This run uses the IHP SG13G2 PDK with a modified .lib file. The gates' delay, capacitance and power values were changed, so the results differ from those of the original IHP SG13G2. The other PDK files (.lef, .gds, wire RC) are unchanged.

==> src/rtl/mos6502s_pkg.sv <==
// rtl/mos6502s_pkg.sv - shared states, source codes, vectors and P-image helpers for interrupt entry
package mos6502s_pkg;

   typedef enum logic [3:0] {
      ST_IDLE,
      ST_RST0,
      ST_RST1,
      ST_RST2,
      ST_PUSH_PCH,
      ST_PUSH_PCL,
      ST_PUSH_P,
      ST_VEC_LO,
      ST_VEC_HI
   } seq_state_t;

   localparam logic [1:0]  SRC_RESET = 2'd0;
   localparam logic [1:0]  SRC_NMI   = 2'd1;
   localparam logic [1:0]  SRC_IRQ   = 2'd2;
   localparam logic [1:0]  SRC_BRK   = 2'd3;

   localparam logic [15:0] VEC_NMI   = 16'hFFFA;
   localparam logic [15:0] VEC_RESET = 16'hFFFC;
   localparam logic [15:0] VEC_IRQ   = 16'hFFFE;

   localparam int P_B = 4;
   localparam int P_X = 5;

   // A pending NMI steals the vector fetch from BRK/IRQ (hijack)
   function automatic logic [15:0] select_vector(input logic [1:0] src, input logic nmi_pending);
      if (src == SRC_RESET)
         return VEC_RESET;
      else if (src == SRC_NMI || nmi_pending)
         return VEC_NMI;
      else
         return VEC_IRQ;
   endfunction

   function automatic logic [7:0] stacked_p(input logic [7:0] p, input logic is_brk);
      logic [7:0] v;
      v      = p;
      v[P_X] = 1'b1;
      v[P_B] = is_brk;
      return v;
   endfunction

endpackage

==> src/rtl/mos6502s_nmi_edge_detect.sv <==
// rtl/mos6502s_nmi_edge_detect.sv - NMI falling-edge detector with set-priority pending latch
module mos6502s_nmi_edge_detect (
   input  logic clk,
   input  logic rst,
   input  logic i_nmi_n,
   input  logic i_clr,
   output logic o_pending
);

   logic r_nmi_n_q;
   logic r_pending;
   logic w_fall;

   assign w_fall    = r_nmi_n_q & ~i_nmi_n;
   assign o_pending = r_pending;

   // A new edge in the same cycle as the clear is a second NMI and must survive
   always_ff @(posedge clk or posedge rst) begin
      if (rst) begin
         r_nmi_n_q <= 1'b1;
         r_pending <= 1'b0;
      end else begin
         r_nmi_n_q <= i_nmi_n;
         if (w_fall)
            r_pending <= 1'b1;
         else if (i_clr)
            r_pending <= 1'b0;
      end
   end

endmodule

==> src/rtl/mos6502s_interrupt_sequencer.sv <==
// rtl/mos6502s_interrupt_sequencer.sv - 6502 reset/NMI/BRK/IRQ entry sequencer: stack pushes, vector fetch, PC load
module mos6502s_interrupt_sequencer
   import mos6502s_pkg::*;
#(
   parameter bit         CLEAR_D_ON_INT = 1'b0,
   parameter logic [7:0] STACK_PAGE     = 8'h01
) (
   input  logic        clk,
   input  logic        rst,
   input  logic        instr_boundary,
   input  logic        brk_req,
   input  logic        irq_n,
   input  logic        nmi_n,
   input  logic        i_flag,
   input  logic [7:0]  p_in,
   input  logic [15:0] pc_in,
   input  logic [7:0]  sp_in,
   input  logic        ready,
   input  logic [7:0]  data_in,
   output logic        busy,
   output logic [15:0] addr,
   output logic [7:0]  data_out,
   output logic        we,
   output logic        sp_dec,
   output logic        pc_load,
   output logic [15:0] pc_out,
   output logic        load_i,
   output logic        i_in,
   output logic        load_d,
   output logic        d_in,
   output logic [1:0]  src,
   output logic        done
);

   seq_state_t  r_state, w_state_nxt;
   logic [1:0]  r_src, w_src_nxt;
   logic [7:0]  r_vec_lo, w_vec_lo_nxt;
   logic [15:0] r_vec, w_vec_nxt;
   logic [15:0] w_vec_sel;
   logic [15:0] w_stack_addr;
   logic        w_nmi_pending;
   logic        w_nmi_clr;
   logic        w_enter_vec;

   mos6502s_nmi_edge_detect u_nmi (
      .clk       (clk),
      .rst       (rst),
      .i_nmi_n   (nmi_n),
      .i_clr     (w_nmi_clr),
      .o_pending (w_nmi_pending)
   );

   assign w_stack_addr = {STACK_PAGE, sp_in};
   assign w_vec_sel    = select_vector(r_src, w_nmi_pending);
   assign busy         = (r_state != ST_IDLE) | rst;
   assign pc_out       = {data_in, r_vec_lo};
   assign src          = r_src;
   assign i_in         = 1'b1;
   assign d_in         = 1'b0;

   always_ff @(posedge clk or posedge rst) begin
      if (rst) begin
         r_state  <= ST_RST0;
         r_src    <= SRC_RESET;
         r_vec_lo <= 8'h00;
         r_vec    <= VEC_RESET;
      end else begin
         r_state  <= w_state_nxt;
         r_src    <= w_src_nxt;
         r_vec_lo <= w_vec_lo_nxt;
         r_vec    <= w_vec_nxt;
      end
   end

   always_comb begin
      w_state_nxt  = r_state;
      w_src_nxt    = r_src;
      w_vec_lo_nxt = r_vec_lo;
      w_vec_nxt    = r_vec;
      w_enter_vec  = 1'b0;
      w_nmi_clr    = 1'b0;
      addr         = 16'h0000;
      data_out     = 8'h00;
      we           = 1'b0;
      sp_dec       = 1'b0;
      pc_load      = 1'b0;
      load_i       = 1'b0;
      load_d       = 1'b0;
      done         = 1'b0;

      case (r_state)
         ST_IDLE: begin
            if (ready && instr_boundary) begin
               if (w_nmi_pending) begin
                  w_src_nxt   = SRC_NMI;
                  w_state_nxt = ST_PUSH_PCH;
               end else if (brk_req) begin
                  w_src_nxt   = SRC_BRK;
                  w_state_nxt = ST_PUSH_PCH;
               end else if (!irq_n && !i_flag) begin
                  w_src_nxt   = SRC_IRQ;
                  w_state_nxt = ST_PUSH_PCH;
               end
            end
         end
         ST_RST0: begin
            addr   = w_stack_addr;
            sp_dec = ready;
            if (ready) w_state_nxt = ST_RST1;
         end
         ST_RST1: begin
            addr   = w_stack_addr;
            sp_dec = ready;
            if (ready) w_state_nxt = ST_RST2;
         end
         ST_RST2: begin
            addr   = w_stack_addr;
            sp_dec = ready;
            if (ready) begin
               w_state_nxt = ST_VEC_LO;
               w_enter_vec = 1'b1;
            end
         end
         ST_PUSH_PCH: begin
            addr     = w_stack_addr;
            data_out = pc_in[15:8];
            we       = ready;
            sp_dec   = ready;
            if (ready) w_state_nxt = ST_PUSH_PCL;
         end
         ST_PUSH_PCL: begin
            addr     = w_stack_addr;
            data_out = pc_in[7:0];
            we       = ready;
            sp_dec   = ready;
            if (ready) w_state_nxt = ST_PUSH_P;
         end
         ST_PUSH_P: begin
            addr     = w_stack_addr;
            data_out = stacked_p(p_in, r_src == SRC_BRK);
            we       = ready;
            sp_dec   = ready;
            if (ready) begin
               w_state_nxt = ST_VEC_LO;
               w_enter_vec = 1'b1;
            end
         end
         ST_VEC_LO: begin
            addr = r_vec;
            if (ready) begin
               w_vec_lo_nxt = data_in;
               w_state_nxt  = ST_VEC_HI;
            end
         end
         ST_VEC_HI: begin
            addr    = r_vec + 16'd1;
            pc_load = ready;
            load_i  = ready;
            load_d  = ready & CLEAR_D_ON_INT;
            done    = ready;
            if (ready) w_state_nxt = ST_IDLE;
         end
         default: w_state_nxt = ST_IDLE;
      endcase

      // Vector is frozen on the edge into VEC_LO so both fetch bytes agree
      if (w_enter_vec) begin
         w_vec_nxt = w_vec_sel;
         if (w_vec_sel == VEC_NMI) begin
            w_src_nxt = SRC_NMI;
            w_nmi_clr = 1'b1;
         end
      end

      if (rst) begin
         we        = 1'b0;
         sp_dec    = 1'b0;
         pc_load   = 1'b0;
         load_i    = 1'b0;
         load_d    = 1'b0;
         done      = 1'b0;
         w_nmi_clr = 1'b0;
      end
   end

endmodule

==> config.mk <==
export PLATFORM = ihp-sg13g2
export DESIGN_NAME = mos6502s_interrupt_sequencer
export DESIGN_NICKNAME = d
export VERILOG_FILES = /design/src/rtl/mos6502s_pkg.sv /design/src/rtl/mos6502s_nmi_edge_detect.sv /design/src/rtl/mos6502s_interrupt_sequencer.sv
export SDC_FILE = /design/constraint.sdc
export NUM_CORES = 1
export LEC_CHECK = 0
export ABC_AREA = 1
export BUFFER_PORTS_ARGS = -buffer_cell sg13g2_buf_4
export CAP_MARGIN = 40
export CORE_UTILIZATION = 30
export DETAILED_ROUTE_END_ITERATION = 8
export LIB_FILES = /design/modified/sg13g2_stdcell_typ_1p20V_25C.lib
export SYNTH_ARGS = -nofsm -noshare
export SYNTH_HDL_FRONTEND = slang
export SYNTH_SLANG_ARGS = --single-unit
==> constraint.sdc <==
create_clock -name clk -period 0.8 [get_ports clk]
set_input_delay 0.04 -clock clk [delete_from_list [all_inputs] [get_ports clk]]
set_output_delay 0.04 -clock clk [all_outputs]
set_load 0.01 [all_outputs]
==> ihp-sg13g2_excerpts/config.mk <==
# Excerpt of ihp-sg13g2/config.mk
# A value set with ?= is a default, which the design's own settings replace.
export DONT_USE_CELLS += \
sg13g2_lgcp_1 \
sg13g2_sighold \
sg13g2_slgcp_1 \
sg13g2_dfrbp_2
export MIN_ROUTING_LAYER    ?= Metal2
export MAX_ROUTING_LAYER    ?= Metal5
==> ihp-sg13g2_excerpts/tech.lef <==
# Excerpt of ihp-sg13g2/lef/sg13g2_tech.lef
LAYER Metal2
  TYPE ROUTING ;
  DIRECTION VERTICAL ;
  PITCH 0.48 ;
  WIDTH 0.20 ;
END Metal2
LAYER Metal3
  TYPE ROUTING ;
  DIRECTION HORIZONTAL ;
  PITCH 0.42 ;
  WIDTH 0.20 ;
END Metal3
LAYER Metal4
  TYPE ROUTING ;
  DIRECTION VERTICAL ;
  PITCH 0.48 ;
  WIDTH 0.20 ;
END Metal4
LAYER Metal5
  TYPE ROUTING ;
  DIRECTION HORIZONTAL ;
  PITCH 0.42 ;
  WIDTH 0.20 ;
END Metal5
# Excerpt of ihp-sg13g2/lef/sg13g2_stdcell.lef
SITE CoreSite
  CLASS CORE ;
  SIZE 0.48 BY 3.78 ;
END CoreSite
==> ihp-sg13g2_excerpts/setRC.tcl <==
# Excerpt of ihp-sg13g2/setRC.tcl
# kohm/um and pF/um, for estimates until the routed wires are extracted.
set_layer_rc -layer Metal2 -resistance 2.53519E-03 -capacitance 1.69121E-04
set_layer_rc -layer Metal3 -resistance 1.54329E-03 -capacitance 1.82832E-04
set_layer_rc -layer Metal4 -resistance 6.31424E-04 -capacitance 1.66454E-04
set_layer_rc -layer Metal5 -resistance 6.84051E-04 -capacitance 8.57431E-05
set_wire_rc -signal -resistance 2.07259E-03 -capacitance 1.73072E-04
set_wire_rc -clock -resistance 2.48603E-03 -capacitance 1.44812E-04
==> ihp-sg13g2_excerpts/modified/cells.lib <==
/* modified .lib (not the original values) */
/* An excerpt, not the whole library; the values are the modified ones that the flow read. It holds,
   for a selection of cell families, the type with the most total area after synthesis of run 1. It
   also covers part of the worst setup path after synthesis of run 1. Some of that path's arcs have
   their delay table, with only the index points near the path's slews and loads. Further tables are
   examples, with their first few index points only. Other cells, attributes and tables are omitted.
   */
/* /design/modified/sg13g2_stdcell_typ_1p20V_25C.lib (modified) */
library (sg13g2_stdcell_typ_1p20V_25C) {
  delay_model : table_lookup;
  capacitive_load_unit (1,pf);
  leakage_power_unit : "1pW";
  time_unit : "1ns";
  voltage_unit : "1V";
  nom_voltage : 1.2;
  power_lut_template (POWER_7x7ds1) {
    variable_1 : input_transition_time;
    variable_2 : total_output_net_capacitance;
  }
  lu_table_template (TIMING_DELAY_7x7ds1) {
    variable_1 : input_net_transition;
    variable_2 : total_output_net_capacitance;
  }
  power_lut_template (passive_POWER_7x1ds1) {
    variable_1 : input_transition_time;
  }
  cell (sg13g2_buf_1) {
    area : 7.2576;
    cell_leakage_power : 91.5631;
    pin (X) {
      direction : "output";
      function : "A";
      timing () {
        related_pin : "A";
        timing_sense : positive_unate;
        timing_type : combinational;
        cell_rise (TIMING_DELAY_7x7ds1) {
          index_1 ("0.0966, 0.174, 0.3294, 0.6408");
          index_2 ("0.001, 0.0234");
          values ( \
            "0.0506143, 0.0910291", \
            "0.0633107, 0.104175", \
            "0.0810739, 0.123649", \
            "0.104954, 0.151895" \
          );
        }
      }
    }
    pin (A) {
      direction : "input";
      capacitance : 0.00239919;
    }
  }
  cell (sg13g2_dfrbpq_1) {
    area : 48.9888;
    cell_leakage_power : 260.363;
    pin (Q) {
      direction : "output";
      function : "IQ";
      timing () {
        related_pin : "CLK";
        timing_sense : non_unate;
        timing_type : rising_edge;
        cell_fall (TIMING_DELAY_7x7ds1) {
          index_1 ("0.0186, 0.0966");
          index_2 ("0.001, 0.0234, 0.039");
          values ( \
            "0.155828, 0.211209, 0.246168", \
            "0.193813, 0.249322, 0.284419" \
          );
        }
      }
    }
    pin (CLK) {
      direction : "input";
      capacitance : 0.00210496;
      internal_power () {
        rise_power (passive_POWER_7x1ds1) {
          index_1 ("0.0186, 0.0966");
          values ( \
            "0.0135876, 0.0131124" \
          );
        }
      }
    }
    pin (D) {
      direction : "input";
      capacitance : 0.00107891;
    }
    pin (RESET_B) {
      direction : "input";
      capacitance : 0.00386586;
    }
    ff (IQ,IQN) {
      clear : "RESET_B'";
      clocked_on : "CLK";
      next_state : "D";
    }
  }
  cell (sg13g2_inv_1) {
    area : 5.4432;
    cell_leakage_power : 27.7214;
    pin (Y) {
      direction : "output";
      function : "!(A)";
    }
    pin (A) {
      direction : "input";
      capacitance : 0.0028101;
    }
  }
  cell (sg13g2_inv_4) {
    area : 10.8864;
    pin (Y) {
      direction : "output";
      function : "!(A)";
      timing () {
        related_pin : "A";
        timing_sense : negative_unate;
        timing_type : combinational;
        cell_rise (TIMING_DELAY_7x7ds1) {
          index_1 ("0.0186, 0.0966, 0.174");
          index_2 ("0.001, 0.0936");
          values ( \
            "0.0148719, 0.0751245", \
            "0.0276487, 0.112873", \
            "0.0337941, 0.142703" \
          );
        }
      }
    }
    pin (A) {
      direction : "input";
      capacitance : 0.0109967;
    }
  }
  cell (sg13g2_nand2_1) {
    area : 7.2576;
    cell_leakage_power : 43.0602;
    pin (Y) {
      direction : "output";
      function : "!(A*B)";
      internal_power () {
        related_pin : "B";
        rise_power (POWER_7x7ds1) {
          index_1 ("0.0186, 0.0966");
          index_2 ("0.001, 0.0234, 0.039");
          values ( \
            "0.00210997, 0.00226955, 0.00224286", \
            "0.00194495, 0.00212231, 0.00212793" \
          );
        }
      }
    }
    pin (A) {
      direction : "input";
      capacitance : 0.00207787;
    }
    pin (B) {
      direction : "input";
      capacitance : 0.00214425;
    }
  }
  cell (sg13g2_nand2_2) {
    area : 10.8864;
    pin (Y) {
      direction : "output";
      function : "!(A*B)";
      timing () {
        related_pin : "A";
        timing_sense : negative_unate;
        timing_type : combinational;
        cell_fall (TIMING_DELAY_7x7ds1) {
          index_1 ("0.0186, 0.0966");
          index_2 ("0.001, 0.0468");
          values ( \
            "0.0180433, 0.0835165", \
            "0.0316317, 0.110425" \
          );
        }
      }
    }
    pin (A) {
      direction : "input";
      capacitance : 0.00402597;
    }
    pin (B) {
      direction : "input";
      capacitance : 0.00411345;
    }
  }
  cell (sg13g2_nand3_1) {
    area : 9.072;
    pin (Y) {
      direction : "output";
      function : "!(A*B*C)";
      timing () {
        related_pin : "A";
        timing_sense : negative_unate;
        timing_type : combinational;
        cell_fall (TIMING_DELAY_7x7ds1) {
          index_1 ("0.0186, 0.0966");
          index_2 ("0.001, 0.0234, 0.039");
          values ( \
            "0.0285542, 0.117158, 0.177649", \
            "0.0451234, 0.141103, 0.201938" \
          );
        }
      }
    }
    pin (A) {
      direction : "input";
      capacitance : 0.00207343;
    }
    pin (B) {
      direction : "input";
      capacitance : 0.00216683;
    }
    pin (C) {
      direction : "input";
      capacitance : 0.002145;
    }
  }
  cell (sg13g2_nor2_1) {
    area : 7.2576;
    cell_leakage_power : 43.9495;
    pin (Y) {
      direction : "output";
      function : "!(A+B)";
    }
    pin (A) {
      direction : "input";
      capacitance : 0.00301027;
    }
    pin (B) {
      direction : "input";
      capacitance : 0.00288987;
    }
  }
  cell (sg13g2_nor3_1) {
    area : 9.072;
    pin (Y) {
      direction : "output";
      function : "!(A+B+C)";
      timing () {
        related_pin : "C";
        timing_sense : negative_unate;
        timing_type : combinational;
        cell_rise (TIMING_DELAY_7x7ds1) {
          index_1 ("0.0186, 0.0966, 0.174");
          index_2 ("0.001, 0.0234, 0.039");
          values ( \
            "0.0588179, 0.273816, 0.419993", \
            "0.085523, 0.305292, 0.452043", \
            "0.103146, 0.337742, 0.484158" \
          );
        }
      }
    }
    pin (A) {
      direction : "input";
      capacitance : 0.00298087;
    }
    pin (B) {
      direction : "input";
      capacitance : 0.00299204;
    }
    pin (C) {
      direction : "input";
      capacitance : 0.00286977;
    }
  }
  cell (sg13g2_o21ai_1) {
    area : 9.072;
    cell_leakage_power : 110.177;
    pin (Y) {
      direction : "output";
      function : "!((A1+A2)*B1)";
      timing () {
        related_pin : "A1";
        timing_sense : negative_unate;
        timing_type : combinational;
        cell_rise (TIMING_DELAY_7x7ds1) {
          index_1 ("0.0186, 0.0966");
          index_2 ("0.001, 0.0234");
          values ( \
            "0.0380997, 0.127467", \
            "0.0543485, 0.145938" \
          );
        }
      }
      internal_power () {
        related_pin : "B1";
        rise_power (POWER_7x7ds1) {
          index_1 ("0.0186, 0.0966, 0.174");
          index_2 ("0.001, 0.0234, 0.039");
          values ( \
            "0.00201958, 0.00263202, 0.00262293", \
            "0.00183669, 0.00235055, 0.00239703", \
            "0.00201351, 0.00217805, 0.00234066" \
          );
        }
      }
    }
    pin (A1) {
      direction : "input";
      capacitance : 0.00236009;
    }
    pin (A2) {
      direction : "input";
      capacitance : 0.00233842;
    }
    pin (B1) {
      direction : "input";
      capacitance : 0.00224674;
    }
  }
  cell (sg13g2_tiehi) {
    area : 7.2576;
    cell_leakage_power : 29.033;
    pin (L_HI) {
      direction : "output";
      function : "1";
    }
  }
}
(results with the modified .lib)
# Use of the excerpt's cells after synthesis of run 1
[synth_cells_by_type] cell_type="dfrbpq_1" n=18 total_area_um2=881.8
[synth_cells_by_type] cell_type="nand2_1" n=54 total_area_um2=391.9
[synth_cells_by_type] cell_type="o21ai_1" n=33 total_area_um2=299.4
[synth_cells_by_type] cell_type="inv_1" n=37 total_area_um2=201.4
[synth_cells_by_type] cell_type="nand3_1" n=18 total_area_um2=163.3
[synth_cells_by_type] cell_type="buf_1" n=19 total_area_um2=137.9
[synth_cells_by_type] cell_type="nor2_1" n=4 total_area_um2=29.0
[synth_cells_by_type] cell_type="inv_4" n=1 total_area_um2=10.9
[synth_cells_by_type] cell_type="nand2_2" n=1 total_area_um2=10.9
[synth_cells_by_type] cell_type="nor3_1" n=1 total_area_um2=9.1
[synth_cells_by_type] cell_type="tiehi" n=1 total_area_um2=7.3
[synth_cells_by_type] cell_type="other types (7)" n=19 total_area_um2=172.4
[synth_cells_by_type] cell_type="all cells" n=206 total_area_um2=2315.2

# Cell delays on the worst setup path before layout of run 1
# Ideal clock, no wire load.
[synth_path_start] kind="register to output" launch_clk_at_ns=0.0000
[synth_path_arcs] cell_type="dfrbpq_1" arc="CLK to Q" edges="rise to fall" in_slew_ns=0.0000 load_cap_pF=0.0200 cell_delay_ns=0.1938
[synth_path_arcs] cell_type="inv_4" arc="A to Y" edges="fall to rise" in_slew_ns=0.0697 load_cap_pF=0.0088 cell_delay_ns=0.0296
[synth_path_arcs] cell_type="nand2_2" arc="A to Y" edges="rise to fall" in_slew_ns=0.0230 load_cap_pF=0.0183 cell_delay_ns=0.0439
[synth_path_arcs] cell_type="inv_2" arc="A to Y" edges="fall to rise" in_slew_ns=0.0450 load_cap_pF=0.0043 cell_delay_ns=0.0256
[synth_path_arcs] cell_type="nand3_1" arc="A to Y" edges="rise to fall" in_slew_ns=0.0192 load_cap_pF=0.0094 cell_delay_ns=0.0618
[synth_path_arcs] cell_type="nor3_1" arc="C to Y" edges="fall to rise" in_slew_ns=0.0674 load_cap_pF=0.0149 cell_delay_ns=0.2104
[synth_path_arcs] cell_type="buf_1" arc="A to X" edges="rise to rise" in_slew_ns=0.2393 load_cap_pF=0.0100 cell_delay_ns=0.0875
[synth_capture] arrival_ns=0.6526 required_ns=0.7600 slack_ns=0.1074

(results with the modified .lib)
==> metrics.yaml, run 1 <==
status:
  outcome: "complete, no violations"
logic_synthesis:
  synth_area_per_cell_um2: 11.2
  synth_warnings: 1
  synth_flop_cell: "dfrbpq_1"
  synth_cells: 206
  synth.distinct_cells: 18
  synth-seq-cells: 18
  netlist_area_mm2: 0.00232
  synth-seq-area-share: 0.381
die:
  num_rows: 22
  dieArea_mm2: 0.0151
  pin_count: 99
  die_h_um: 123
  tap_cells: 0
  core_area_mm2: 0.00726
  die_w_um: 123
  initial_core_util: 0.319
drt:
  first_iter_violations: 39
  detail-route-antenna-nets: 0
  wire_per_inst_um: 20.9
  drcViolationCount: 0
  vias_per_cell: 4.62
  route.metal4.wl_um: 101
  wl_um: 6410
  num_vias: 1418
  routed-wl-metal3_um: 2920
  first_pass_iters: 4
  drt-metal2-wl_um: 3390
setup_path:
  worstSetupPathType: "reg2out"
  cp_data_required_time_ps: 760
  cp.arrival_ps: 750
  slowest_delay_ps: 200
  crit_chain: "inv_4, nand2_2, buf_1, o21ai_1, inv_2, nor2_2, o21ai_1, inv_2, buf_4"
  path_max_fanout: 6
  path_delay_family: "flip-flops"
  critPathSlowestCell: "dfrbpq_2"
  cp.buffers_inverters: 5
  startpoint_type: "flop"
  cp-end-kind: "output port"
timing:
  rsz0062_at_grt: "true"
  hold_viol_final: 0
  fin_crit_ps: 791
  slew_violations: 0
  setup-tns-final_ps: 0
  worst_pin_slew_ps: 121
  drv_fanout: 0
  slew_headroom: 0.952
  fmaxAchievable_mhz: 1260
  period_share: 0.989
  skew_ps: 2.33
  report.final.setup_viol: 0
placement:
  gp_congestion: 0.593
  place_area_mm2: 0.00358
  portBuffers: 93
  hpwlAfterDp_um: 5390
global_routing:
  metal3_usage: 0.0917
  grt_overflow: 0
  use_metal2: 0.141
  grt_pass1_wl_um: 9350
  grt_most_used_layer: "Metal2"
  grt_start_max_net_pins: 9
  grt_use_total: 0.0566
  antenna_found_initial: 0
  grt_util_metal4: 0
  grt_pass1_vias: 1376
power_and_ir_drop:
  ir_drop_mv: 21.9
  power_density_mw_per_mm2: 1300
  design_power_total_w: 0.00495
  power_leakage_nw: 137
clock_network:
  numCtsBuffers: 5
  cts.sinks: 18
  h-tree-depth: 2
  clk_pin_slew_ps: 20
  worstSkewPairLatency_ps: 110
  ctsLongestPathBuffers: 2
  cts_tree: "done"
  hold_buffers: 0
  clockRootBuffer: "buf_4"
hold_path:
  hold_path.class: "in2reg"
flow_run:
  cap_violations: 0
finish:
  fin_area_mm2: 0.00381
  regArea_um2: 889
  antenna_cells: 0
  drive_gt1_frac: 0.410
  nFillCells: 451
  final_nets: 355
  area_growth_pct: 64.4
  multiInputGateArea_um2: 980
[repair_timing]
| action | 4_1_cts | 5_1_grt |
|---|---|---|
| resized for setup | 3 | 12 |
| pin swaps | 1 | 1 |
| setup buffers | 3 | 8 |
| setup endpoints to repair | 17 | 26 |
[final cells by class]
type | count | share of cell area
inverters | 47 | 0.0748
flip-flops and latches | 18 | 0.234
multi-input cells | 117 | 0.257
repair buffers | 115 | 0.406
clock buffers | 7 | 0.0229
tie cells | 3 | 0.00572
[kinds of logic (layout without fill, tap and decap cells)]
family / after synthesis / in the layout / synth area share
other: 2 / 3 / 0.00627
buffers and inverters: 69 / 169 / 0.196
AOI/OAI and AO/OA: 33 / 33 / 0.129
DFF: 18 / 18 / 0.381
and+or+nand+nor: 84 / 84 / 0.288
[registers in the layout, summed over array words and instances (netlist names)]
| signal | cells |
|---|---|
| r_state | 4 |
| r_vec_lo | 8 |
| src | 2 |
| u_nmi.r_nmi_n_q | 1 |
| r_vec | 2 |
| u_nmi.o_pending | 1 |
[stage by stage]
stage / utilization / std cells / hold slack, ps / worst slack (ps)
floorplan: - / 207 / 93.8 / 107
detailed placement: 0.492 / 289 / 147 / 44.5
CTS: 0.509 / 299 / 29.2 / 15.2
global route: 0.524 / 307 / 25.7 / -58.6
global placement: 0.492 / 289 / 145 / 73.6
finish: 0.524 / 307 / 27.9 / 8.95
[report_power, final]
part           internal (W)  switching [W]  total [W]
logic               0.00109        0.00115    0.00224
registers           0.00216       0.000175    0.00233
clock network      0.000188       0.000196   0.000385
[metal layers]
metal,up-vias,part of all wire
Metal1,824,-
Metal2,567,0.53
Metal3,27,0.46
Metal4,0,0.016
Metal5,-,0
[final timing paths]
path / slack (ps) / start / depth (start not counted) / endpoint
worst min-delay path: 30 / nmi_n / 2 / u_nmi.r_nmi_n_q
max in group asynchronous: 460 / rst / 3 / src[0]
min in group asynchronous: 190 / rst / 2 / r_vec_lo[5]
worst max-delay path: 9 / r_state[1] / 9 / addr[6]
worst min register to register: 250 / r_vec_lo[1] / 2 / r_vec_lo[1]
worst max register to register: 60 / r_state[1] / 9 / r_state[2]
[Yosys cell counts, types with 2 or more instances]
cell type   n  share of area
buf_1      19          0.060
buf_4       2          0.013
dfrbpq_1   18           0.38
inv_1      37          0.087
inv_2       9          0.028
nand2_1    54           0.17
nand2b_1    2         0.0078
nand3_1    18          0.071
nand4_1     2         0.0094
nor2_1      4          0.013
nor2_2      2         0.0094
o21ai_1    33           0.13
[placed cells by master, fill, tap and decap left out]
cell type,instances
nor2_1,4
buf_2,5
nand4_1,2
tiehi,1
dfrbpq_1,14
o21ai_1,33
nand2_2,3
inv_2,10
buf_4,97
inv_4,2
tielo,2
buf_1,18
buf_8,2
nand2_1,52
nand2b_1,2
nor3_2,1
nor2_2,2
nand3_1,18
inv_1,35
dfrbpq_2,4
Note: power is estimated with default switching activity, not from simulation.
==> inputs of run 2 (changes only) <==
--- a/config.mk
+++ b/config.mk
@@ -11,6 +11,8 @@
 export CORE_UTILIZATION = 30
 export DETAILED_ROUTE_END_ITERATION = 8
 export LIB_FILES = /design/modified/sg13g2_stdcell_typ_1p20V_25C.lib
+export MAX_ROUTING_LAYER = Metal4
 export SYNTH_ARGS = -nofsm -noshare
 export SYNTH_HDL_FRONTEND = slang
+export SYNTH_HIERARCHICAL = 1
 export SYNTH_SLANG_ARGS = --single-unit
(results with the modified .lib)
==> metrics.yaml, run 2 <==
status:
  outcome: "complete, no violations"  # unchanged
power_and_ir_drop:
  power_density_mw_per_mm2: 1330  # was 1300 mW/mm2
  power_leakage_nw: 150  # was 137 nW
  ir_drop_mv: 20.3  # was 21.9 mV
  comb_power_share: 0.472  # was 0.452
  power.share.clock: 0.072  # was 0.078
  p_switching_w: 0.00160  # was 0.00152 W
  switching_share: 0.311  # was 0.307
  power_frac_seq: 0.456  # was 0.471
  p_int_w: 0.00355  # was 0.00343 W
finish:
  regMostFlops: "r_vec_lo"  # unchanged
  area_growth_pct: 62.1  # was 64.4%
  final_core_util: 0.500  # was 0.524
  final_nets: 356  # was 355
  mostFrequentLayoutCells: "buf_4 (99), nand2_1 (48), inv_1 (35)"  # was buf_4 (97), nand2_1 (52), inv_1 (35)
  layout_commonest_cell: "buf_4"  # unchanged
  nFillCells: 483  # was 451
  reg_top3: "r_vec_lo (8), r_state (4)"  # unchanged
  largest_reg_flops: 8  # unchanged
  final_cells: 308  # was 307
  antenna_cells: 0  # unchanged
  drive_gt1_frac: 0.435  # was 0.410
logic_synthesis:
  synth-seq-cells: 18  # unchanged
  synth_cells: 208  # was 206
  ys_top_cells_by_area: "dfrbpq_1 (37%), nand2_1 (15%), o21ai_1 (13%), inv_1 (8.5%), nand3_1 (7.2%)"  # was dfrbpq_1 (38%), nand2_1 (17%), o21ai_1 (13%), inv_1 (8.7%), nand3_1 (7.1%)
  netlist_area_mm2: 0.00238  # was 0.00232 mm2
  synth_warnings: 4  # was 1
  yosysTopAreaCellShare: 0.370  # was 0.381
  synth-seq-area-share: 0.370  # was 0.381
  synthMuxAreaShare: 0  # unchanged
  synthXorXnorAreaFrac: 0  # unchanged
  synth_area_per_cell_um2: 11.4  # was 11.2 um2
  synth_flop_cell: "dfrbpq_1"  # unchanged
  yosys.area_share.simple: 0.285  # was 0.288
  synth_compound_area_frac: 0.126  # was 0.129
  synth_comb_area_leader: "simple AND/OR/NAND/NOR gates"  # unchanged
  post-synth-top-area-cell: "dfrbpq_1"  # unchanged
  synth.distinct_cells: 18  # unchanged
  yosys.cell_count.top_type: "nand2_1"  # unchanged
  synth.top_cells.by_count: "nand2_1 (49), inv_1 (37), o21ai_1 (33)"  # was nand2_1 (54), inv_1 (37), o21ai_1 (33)
setup_path:
  worstSetupPathType: "reg2out"  # unchanged
  r2r-start: "r_state[2]"  # was r_state[1]
  cp-end-kind: "output port"  # unchanged
  cp_data_required_time_ps: 760  # about the same
  path_max_fanout: 8  # was 6
  startpoint_type: "flop"  # unchanged
  rr_endpoint: "u_nmi/o_pending"  # was r_state[2]
  r2r_cells: 12  # was 9
  ff2ff_setup_slack_ps: 70  # was 60 ps
  cp.arrival_ps: 720  # was 750 ps
  startpoint: "r_state[1]"  # unchanged
placement:
  place_inst: 291  # was 289
  hpwlAfterDp_um: 5610  # was 5390 um
  gp_congestion: 0.719  # was 0.593
  portBuffers: 93  # unchanged
global_routing:
  grt_pass1_vias: 1543  # was 1,376
  grt_start_max_net_pins: 9  # unchanged
  grt_pass1_wl_um: 9790  # was 9350 um
  antenna_found_initial: 0  # unchanged
  grt_overflow: 0  # unchanged
  grt_use_total: 0.0793  # was 0.0566
die:
  num_rows: 23  # was 22
  die_h_um: 124  # was 123 um
  dieArea_mm2: 0.0154  # was 0.0151 mm2
  initial_core_util: 0.308  # was 0.319
  core_area_mm2: 0.00772  # was 0.00726 mm2
  pin_count: 99  # unchanged
  tap_cells: 0  # unchanged
  die_w_um: 124  # was 123 um
hold_path:
  holdPathStages: 2  # unchanged
  hold_path.class: "in2reg"  # unchanged
  whs_endpoint: "u_nmi/r_nmi_n_q"  # was u_nmi.r_nmi_n_q
  min_from: "nmi_n"  # unchanged
drt:
  drcViolationCount: 0  # unchanged
  wl_um: 6470  # was 6410 um
  detail-route-antenna-nets: 0  # unchanged
  first_pass_iters: 4  # unchanged
  vias_per_cell: 4.69  # was 4.62
  first_iter_violations: 54  # was 39
  num_vias: 1444  # was 1,418
  wire_per_inst_um: 21.0  # was 20.9 um
timing:
  slew_violations: 0  # unchanged
  fin_crit_ps: 764  # was 791 ps
  report.final.setup_viol: 0  # unchanged
  hold_viol_final: 0  # unchanged
  period_share: 0.956  # was 0.989
  fmaxAchievable_mhz: 1310  # was 1260 MHz
  slew_headroom: 0.940  # was 0.952
  worst_pin_slew_ps: 151  # was 121 ps
  drv_fanout: 0  # unchanged
  skew_ps: 1.24  # was 2.33 ps
flow_run:
  cap_violations: 0  # unchanged
clock_network:
  clockRootBuffer: "buf_4"  # unchanged
  ctsLongestPathBuffers: 2  # unchanged
  cts_tree: "done"  # unchanged
  clk_pin_slew_ps: 20  # about the same
  cts.sinks: 18  # unchanged
  worstSkewPairLatency_ps: 110  # about the same
  h-tree-depth: 2  # unchanged
  numCtsBuffers: 5  # unchanged
  hold_buffers: 0  # unchanged
run 2: cell types whose count changed after synthesis, moves of 3 or more:
cell and delta:
nand2_2 +6, inv_4 +5, nand2_1 -5, nor2_1 -3
run 2: cell type report:
class | count | area, um2 | share of cell area
clock buffers | 7 | 87.1 | 0.0226
inverters | 51 | 328 | 0.0851
multi-input cells | 115 | 989 | 0.256
flip-flops and latches | 18 | 889 | 0.230
tie cells | 3 | 21.8 | 0.00564
repair buffers | 114 | 1540 | 0.400
run 2: per-stage QoR:
step	area, um2	hold WS (ps)	power, W	TNS, ps	worst slack (ps)
detailed placement	3640	137	0.00466	0	51.8
CTS	3750	20.5	0.00511	0	13.0
global route	3860	17.4	0.00553	-184	-17.7
floorplan	2390	87.7	0.00348	0	102
global placement	3640	136	0.00463	0	59.3
finish	3860	24.7	0.00515	0	35.6
run 2: kinds of logic (layout without fill, tap and decap cells):
kind of cell | Yosys count | count (layout)
other | 2 | 3
buffers and inverters | 73 | 172
DFF | 18 | 18
and+or+nand+nor | 82 | 82
AOI/OAI and AO/OA | 33 | 33
run 2: worst max path at each step:
stage                       to  slack, ps  cells past startpoint
6_report              addr[14]         40                      9
5_1_grt               addr[10]        -20                      9
4_1_cts                pc_load         10                      7
3_5_place_dp          addr[10]         50                      6
3_3_place_gp   u_nmi/o_pending         60                     11
2_1_floorplan           load_i        100                      6
run 2: critical path, cell delays in order, from the launching register on:
cell      delay [ps]
dfrbpq_2         200
inv_4             20
nand2_2           40
inv_4             30
nand3_1           60
buf_4             60
o21ai_1           30
buf_8             60
buf_2             70
buf_4             60
run 2: power groups by stage:
stage | sequential, W | combinational [W] | clock, W
2_1_floorplan | 0.00235 | 0.00114 | 0
3_3_place_gp | 0.00235 | 0.00228 | 0
3_5_place_dp | 0.00235 | 0.00230 | 0
4_1_cts | 0.00236 | 0.00235 | 0.000396
5_1_grt | 0.00239 | 0.00271 | 0.000429
6_report | 0.00235 | 0.00243 | 0.000371
run 2: timing repair:
action / 4_1_cts / 5_1_grt
setup buffers: 1 / 9
gates resized for setup: 4 / 5
endpoints found under the setup margin: 23 / 29
pin swaps: 0 / 5
run 2: routing by layer:
layer,routed length (um),up-vias,track usage
Metal4,29,0,0
Metal2,2700,612,0.110
Metal1,-,824,-
Metal3,3740,8,0.116
Metal5,0,-,-
